`src/rtl/rx_comma_align.sv`:
```
// Serial 10b receiver front end: finds K28.5 commas in the bit stream, frames
// 10b symbols on the aligned boundary and tracks sync with a three-state FSM.
module rx_comma_align #(
  parameter int COMMAS_TO_SYNC = 3,
  parameter int ERRS_TO_LOSS   = 4
) (
  input  logic       CLK,
  input  logic       reset,
  input  logic       ENB,
  input  logic       in_serial,
  output logic [9:0] out_paralelo,
  output logic       valid,
  output logic       comma_det,
  output logic       sync
);

  localparam logic [1:0] ST_LOSS_OF_SYNC = 2'd0;
  localparam logic [1:0] ST_COMMA_DET    = 2'd1;
  localparam logic [1:0] ST_SYNC         = 2'd2;

  localparam int CCW = (COMMAS_TO_SYNC < 2) ? 1 : $clog2(COMMAS_TO_SYNC + 1);
  localparam int ECW = (ERRS_TO_LOSS < 2) ? 1 : $clog2(ERRS_TO_LOSS + 1);
  localparam logic [CCW-1:0] COMMA_TGT = CCW'(COMMAS_TO_SYNC);
  localparam logic [ECW-1:0] ERR_TGT   = ECW'(ERRS_TO_LOSS);

  localparam logic [9:0] K28_5_RDN = 10'b0011111010;
  localparam logic [9:0] K28_5_RDP = 10'b1100000101;

  // Only the nine most recent bits are kept; the oldest bit of the window
  // would never be read again once the new bit is shifted in.
  logic [8:0]     sr;
  logic [9:0]     sr_n;
  logic [3:0]     bit_cnt;
  logic [CCW-1:0] comma_cnt;
  logic [ECW-1:0] err_cnt;
  logic [1:0]     state;

  logic           is_comma;
  logic           invalid;
  logic           boundary;
  logic [3:0]     ones;
  logic [CCW-1:0] comma_inc;
  logic [ECW-1:0] err_inc;

  function automatic logic [3:0] count_ones(input logic [9:0] v);
    logic [3:0] n;
    n = '0;
    for (int i = 0; i < 10; i++) n = n + {3'b000, v[i]};
    return n;
  endfunction

  assign sr_n      = {sr, in_serial};
  assign is_comma  = (sr_n == K28_5_RDN) || (sr_n == K28_5_RDP);
  assign ones      = count_ones(sr_n);
  assign invalid   = (ones < 4'd4) || (ones > 4'd6);
  assign boundary  = (bit_cnt == 4'd9);
  assign comma_inc = comma_cnt + 1'b1;
  assign err_inc   = err_cnt + 1'b1;
  assign sync      = (state == ST_SYNC);

  // NOTE: all state is updated with non-blocking assignments so every branch
  // reads the pre-edge values of bit_cnt, counters and state.
  always_ff @(posedge CLK or negedge reset) begin
    if (!reset) begin
      sr           <= '0;
      bit_cnt      <= '0;
      comma_cnt    <= '0;
      err_cnt      <= '0;
      state        <= ST_LOSS_OF_SYNC;
      out_paralelo <= '0;
      valid        <= 1'b0;
      comma_det    <= 1'b0;
    end else begin
      valid     <= 1'b0;
      comma_det <= 1'b0;
      if (ENB) begin
        sr      <= sr_n[8:0];
        bit_cnt <= boundary ? 4'd0 : bit_cnt + 4'd1;
        case (state)
          ST_LOSS_OF_SYNC: begin
            // A comma anywhere realigns the symbol counter to this bit.
            if (is_comma) begin
              bit_cnt      <= 4'd0;
              out_paralelo <= sr_n;
              valid        <= 1'b1;
              comma_det    <= 1'b1;
              comma_cnt    <= CCW'(1);
              state        <= (COMMAS_TO_SYNC == 1) ? ST_SYNC : ST_COMMA_DET;
            end
          end
          ST_COMMA_DET: begin
            if (boundary) begin
              out_paralelo <= sr_n;
              valid        <= 1'b1;
              comma_det    <= is_comma;
              if (is_comma) begin
                comma_cnt <= comma_inc;
                if (comma_inc == COMMA_TGT) state <= ST_SYNC;
              end else if (invalid) begin
                comma_cnt <= '0;
                state     <= ST_LOSS_OF_SYNC;
              end
            end
          end
          ST_SYNC: begin
            if (boundary) begin
              out_paralelo <= sr_n;
              valid        <= 1'b1;
              comma_det    <= is_comma;
              if (!invalid) begin
                err_cnt <= '0;
              end else if (err_inc == ERR_TGT) begin
                err_cnt   <= '0;
                comma_cnt <= '0;
                state     <= ST_LOSS_OF_SYNC;
              end else begin
                err_cnt <= err_inc;
              end
            end
          end
          default: state <= ST_LOSS_OF_SYNC;
        endcase
      end
    end
  end

endmodule

```
`config.mk`:
```
export PLATFORM = ihp-sg13g2
export DESIGN_NAME = rx_comma_align
export DESIGN_NICKNAME = d
export VERILOG_FILES = /design/src/rtl/rx_comma_align.sv
export SDC_FILE = /design/constraint.sdc
export NUM_CORES = 1
export LEC_CHECK = 0
export BUFFER_PORTS_ARGS = -buffer_cell sg13g2_buf_2
export CORE_MARGIN = 30
export CORE_UTILIZATION = 59
export DETAILED_ROUTE_END_ITERATION = 6
export GPL_ROUTABILITY_DRIVEN = 0
export PLACE_DENSITY = 0.81
export RECOVER_POWER = 25
export SYNTH_ARGS = -nofsm -noshare
export SYNTH_HDL_FRONTEND = slang
export SYNTH_SLANG_ARGS = --single-unit
```
`constraint.sdc`:
```
create_clock -name CLK -period 2 [get_ports CLK]
set_input_delay 0.2 -clock CLK [delete_from_list [all_inputs] [get_ports CLK]]
set_output_delay 0.2 -clock CLK [all_outputs]
set_load 0.02 [all_outputs]
```
# Word level (Yosys, flattened, before mapping)
# Cells that the tools add are included.
dict set report totals {
  reg_bits 32
  latchBits 0
  ramBits 0
  mem_bits_ro 0
  inputBits 4
  output_inout_bits 13
  elab_cells 74
  mem_count 0
}
dict set report op_classes {
  add_sub_neg 12
  mul 0
  div_mod_pow 0
  order_cmp 2
  eq_ne 15
  shifts 0
  n_mux 27
  n_bitwise 0
  n_reduce_logical 10
}
# op n
set op_table {}
lappend op_table {{$add A4 B1 Y4} 6}
lappend op_table {{$mux W10} 2}
lappend op_table {{$mux W2} 10}
lappend op_table {{$pmux W10 S2} 1}
lappend op_table {{$reduce_and A8 Y1} 2}
lappend op_table {{$mux W4} 3}
lappend op_table {{$pmux W2 S3} 2}
lappend op_table {{$eq A10 B10 Y1 const B} 1}
lappend op_table {{$eq A10 B8 Y1 const B} 1}
lappend op_table {{$ne A2 B1 Y1 const B} 4}
lappend op_table {{$mux W3} 2}
lappend op_table {{$ne A3 B3 Y1 const B} 2}
lappend op_table {{$mux W1} 5}
lappend op_table {{$add A3 B1 Y4} 1}
lappend op_table {{$add A4 B1 Y4 const B} 1}
lappend op_table {{$eq A2 B2 Y1 const B} 2}
lappend op_table {{$eq A4 B4 Y1 const B} 1}
lappend op_table {{$gt A4 B3 Y1 const B} 1}
lappend op_table {{$lt A4 B3 Y1 const B} 1}
lappend op_table {{$ne A2 B2 Y1 const B} 2}
lappend op_table {{$pmux W1 S2} 2}
lappend op_table {{$reduce_and A4 Y1} 1}
lappend op_table {{$add A2 B1 Y3} 1}
lappend op_table {{$add A3 B1 Y3 const B} 1}
lappend op_table {{10 further kinds} 11}

# Depth between registers and ports, before layout
dict set report depth {
  ltp_word 15
  mapped_depth 11
  mapped_depth_nobuf 9
}

# Least setup slack after synthesis
# Ideal clock, no wire load.
dict set report synth_path {
  kind {flip-flop to flip-flop}
  startpoint {register sr[4]}
  endpoint {register err_cnt[2]}
  setup_ns 0.127
  arrival_time_ns 1.377
  t_required_ns 1.873
  setup_slack_ns 0.496
  path_stages_with_launch 10
  path_buffers 0
  synth_period_minus_slack_ns 1.504
  path_cell_list {dfrbpq_1 -> xnor2_1 -> xor2_1 -> o21ai_1 -> a221oi_1 -> xor2_1 -> a21oi_2 -> a21o_1 -> mux2_1 -> o21ai_1}
}
dict set report synth_between {
  elab_chain_len 8
  word_cells_on_any_way 9
  classes_between {5 x add/sub; 2 x order compare; 1 x mux; 1 x reduce/logical}
}
# element line
set synth_lines {}
lappend synth_lines {{start: declaration} 31} ;# logic [8:0] sr;
lappend synth_lines {{start signal: assignment} 77} ;# sr <= sr_n[8:0];
lappend synth_lines {{$add A4 B1 Y4 * (5 in series)} 48} ;# for (int i = 0; i < 10; i++) n = n + {3'b000, v[i]};
lappend synth_lines {{$lt A4 B3 Y1 or $gt A4 B3 Y1 (tied branches)} 55} ;# assign invalid = (ones < 4'd4) || (ones > 4'd6);
lappend synth_lines {{$logic_or A1 B1 Y1 *} 55}
lappend synth_lines {{$mux W3 *} 110} ;# if (!invalid) begin
lappend synth_lines {{end signal: assignment} 117} ;# err_cnt <= err_inc;
lappend synth_lines {{end: declaration} 35} ;# logic [ECW-1:0] err_cnt;
# Every way passes the cells marked *; elsewhere a longest branch is shown, timed or not.
# A chain may end at the register's enable or synchronous reset.

# Worst setup path in the final report
dict set report layout_path {
  startpoint {register sr[4]}
  endpoint {register comma_cnt[1]}
}
dict set report layout_between {
  elab_chain_len 9
  word_cells_on_any_way 18
  classes_between {5 x add/sub; 2 x order compare; 5 x eq/ne; 3 x mux; 3 x reduce/logical}
}
# element line
set layout_lines {}
lappend layout_lines {{$add A4 B1 Y4 (5 in series)} 48}
lappend layout_lines {{$lt A4 B3 Y1 or $gt A4 B3 Y1 (tied branches)} 55}
lappend layout_lines {{$logic_or A1 B1 Y1} 55}
lappend layout_lines {{$ne A3 B3 Y1 (no line) or $ne A2 B1 Y1 (tied branches)} n/a}
lappend layout_lines {{$reduce_and A8 Y1 (no line)} n/a}
lappend layout_lines {{end signal: assignment} 97} ;# comma_cnt <= comma_inc;
lappend layout_lines {{end: declaration} 34} ;# logic [CCW-1:0] comma_cnt;
# Parallel ways exist; a longest one is shown, timed or not. The select of a mux whose other input is x is not followed.

==> flow_summary.toml <==
[status]
status = "finished, final reports clean"

[synth]
yosysTopAreaCell = "dfrbpq_1"
syn_nets = 222
syn_avg_cell_area_um2 = 15.77
yosysSeqAreaShare_pct = 45.59
synth.cell_area_um2 = 3438
yosys_warnings = 1
ys_seq_elements = 32
syn_inst = 218
synth.top_cell.area_share_pct = 45.59
yosysUniqueCellTypes = 25
synth.top_cells.by_area = "dfrbpq_1 (46%), o21ai_1 (8.4%), nand2_1 (6.3%), mux2_1 (5.8%), xnor2_1 (4.2%)"
dominantRegCellSynth = "dfrbpq_1"

[die]
die_h_um = 136.3
std_cell_rows = 20
tap_cells = 0
ios = 17
initial_core_util_pct = 59.97
die_w_um = 136.3
dieArea_um2 = 18590
coreArea_um2 = 5734

[setup_path]
end_kind = "flip-flop"
setup.worst_path.start_class = "flip-flop"
crit-reg2reg-launch = "sr[4]"
path_class = "reg2reg"
cp_max_fo = 8
reg2reg_depth = 9
cp-startpoint = "sr[4]"
regToRegEndpoint = "comma_cnt[1]"
r2r_setup_slack_ns = 0.25
worstSetupEndpoint = "comma_cnt[1]"
cp.required_ns = 2.09
arrival_ns = 1.84

[global_route]
grt_max_degree = 9
grt_pass1_vias = 1554
grt_util_metal2_pct = 11.63
grt_pass1_wl_um = 9129
globalRoutemetal3Util_pct = 6.736
metal4_usage_pct = 0
top_usage_layer = "Metal2"
overflow = 0
grt_use_total_pct = 4.446
antenna_found_initial = 0

[placed_design]
pre_cts_slack_ns = 0.2494
hpwl_um = 4221
numPortBuffers = 16

[timing]
hold_viol_final = 0
slew_violations = 0
skew_ns = 0.006214
grt_setup_unrepaired = "false"
fin_ws_ns = 0.2502
max_freq_mhz = 571.5
fin_crit_sh_pct = 87.49
hold_ws_ns = 0.1853
drv_fanout = 0
slew_headroom_pct = 87.08
fin_crit_ns = 1.750
setup-tns-final_ns = 0
setup_viol = 0
tightest_slew_ns = 0.3240

[detailed_routing]
routedWlPerCell_um = 22.02
via_per_inst = 6.262
finalWirelength_um = 5462
drt_iter0_markers = 59
drc = 0
drtPass1Iterations = 4
route.vias.total = 1553
ant_nets = 0

[cts]
clk_pin_slew_ns = 0.04
ctsLongestPathBuffers = 2
cts_setup_buffers = 0
numCtsBuffers = 9
holdBufCountCts = 0
post_cts_resized = 0
cts_root_buffer = "buf_4"
cts_tree = "done"
clkLatencyLatePin_ns = 0.22
h-tree-depth = 3
cts_sinks = 32

[power]
peakVddDrop_mv = 6.295
power_density_nw_per_um2 = 593.7
power.leakage_nw = 144.9

[layout]
synthToLayoutAreaGrowth_pct = 6.543
antenna_cells = 0
nets = 254
layout-drive-gt1-share_pct = 10.48

[job]
maxCapViolCount = 0

[worst_hold_path]
hp-class = "in2reg"
-- cells in the mapped netlist, types with 6 or more instances --
master / instances
dfrbpq_1: 32
o21ai_1: 32
nand2_1: 30
inv_1: 14
a21oi_1: 12
mux2_1: 11
nor2_1: 10
xnor2_1: 10
nor3_1: 8
nor4_1: 7
a21o_1: 6
nand2b_1: 6
-- metal layers --
metal	part of all wire, %	up-vias	wire (um)
Metal5	0	-	0
Metal4	2.4	0	130
Metal3	42	23	2320
Metal2	55	695	3010
Metal1	-	835	-
-- cell type report --
class                   instances  area (um^2)
fillers                       312         2070
multi-input cells             160         1624
flip-flops and latches         32         1568
repair buffers                 33        264.9
clock buffers                   9        130.6
inverters                      14        76.20
-- state kept, by name (all words and copies together), names as in the netlist --
name          flops
state             2
comma_det         1
valid             1
out_paralelo     10
sr                9
err_cnt           3
bit_cnt           4
comma_cnt         2
-- metrics by stage --
| step | std cells | total power [mW] | util (%) | cell area, um^2 |
|---|---|---|---|---|
| final | 248 | 2.175 | 63.89 | 3663 |
| after global routing | 248 | 2.297 | 63.89 | 3663 |
| after CTS | 248 | 2.190 | 63.96 | 3667 |
| after detailed placement | 239 | 1.883 | 61.68 | 3536 |
| after global placement | 239 | 1.864 | 61.68 | 3536 |
| after floorplan | 218 | 1.712 | - | 3438 |
-- power breakdown --
group          switching [mW]  internal (mW)
clock network           0.141          0.164
registers               0.102           1.12
logic                   0.366          0.285
-- cell families (layout without fill, tap and decap cells) --
| group | Yosys count | in the layout | share of synthesized area [%] |
|---|---|---|---|
| and+or+nand+nor | 78 | 78 | 18.95 |
| AOI/OAI and AO/OA | 59 | 59 | 17.41 |
| DFF | 32 | 32 | 45.59 |
| muxes | 11 | 11 | 5.805 |
| buffers and inverters | 26 | 56 | 7.177 |
| xor gates and xnor gates | 12 | 12 | 5.066 |
-- layout by cell type (no fill, tap or decap) --
cell type / instances
a22oi_1: 2
nor4_1: 7
a221oi_1: 4
buf_1: 19
nor2_1: 10
o21ai_1: 32
nor3_1: 8
nor2b_1: 4
inv_1: 14
or2_1: 4
dfrbpq_1: 32
nand2_1: 30
buf_2: 14
a21o_1: 6
buf_4: 9
a21oi_1: 12
a21oi_2: 3
nand3_1: 4
nand2b_1: 6
and2_1: 4
mux2_1: 11
xnor2_1: 10
or3_1: 1
xor2_1: 2
-- worst min-delay path by stage --
stage,from,end,depth (start not counted)
global route,in_serial,sr[0],3
CTS,in_serial,sr[0],3
finish,in_serial,sr[0],3
detailed placement,out_paralelo[5],out_paralelo[5],2
global placement,out_paralelo[5],out_paralelo[5],2
floorplan,err_cnt[0],err_cnt[0],2
-- worst max-delay path, cell delays in order, from the launching register on --
cell	delay (ns)
dfrbpq_1	0.25
nand2_1	0.10
nor4_1	0.20
a22oi_1	0.21
mux2_1	0.17
o21ai_1	0.12
nand2_1	0.26
nor4_1	0.21
a21oi_1	0.07
o21ai_1	0.04
Note: power is estimated with default switching activity, not from simulation.
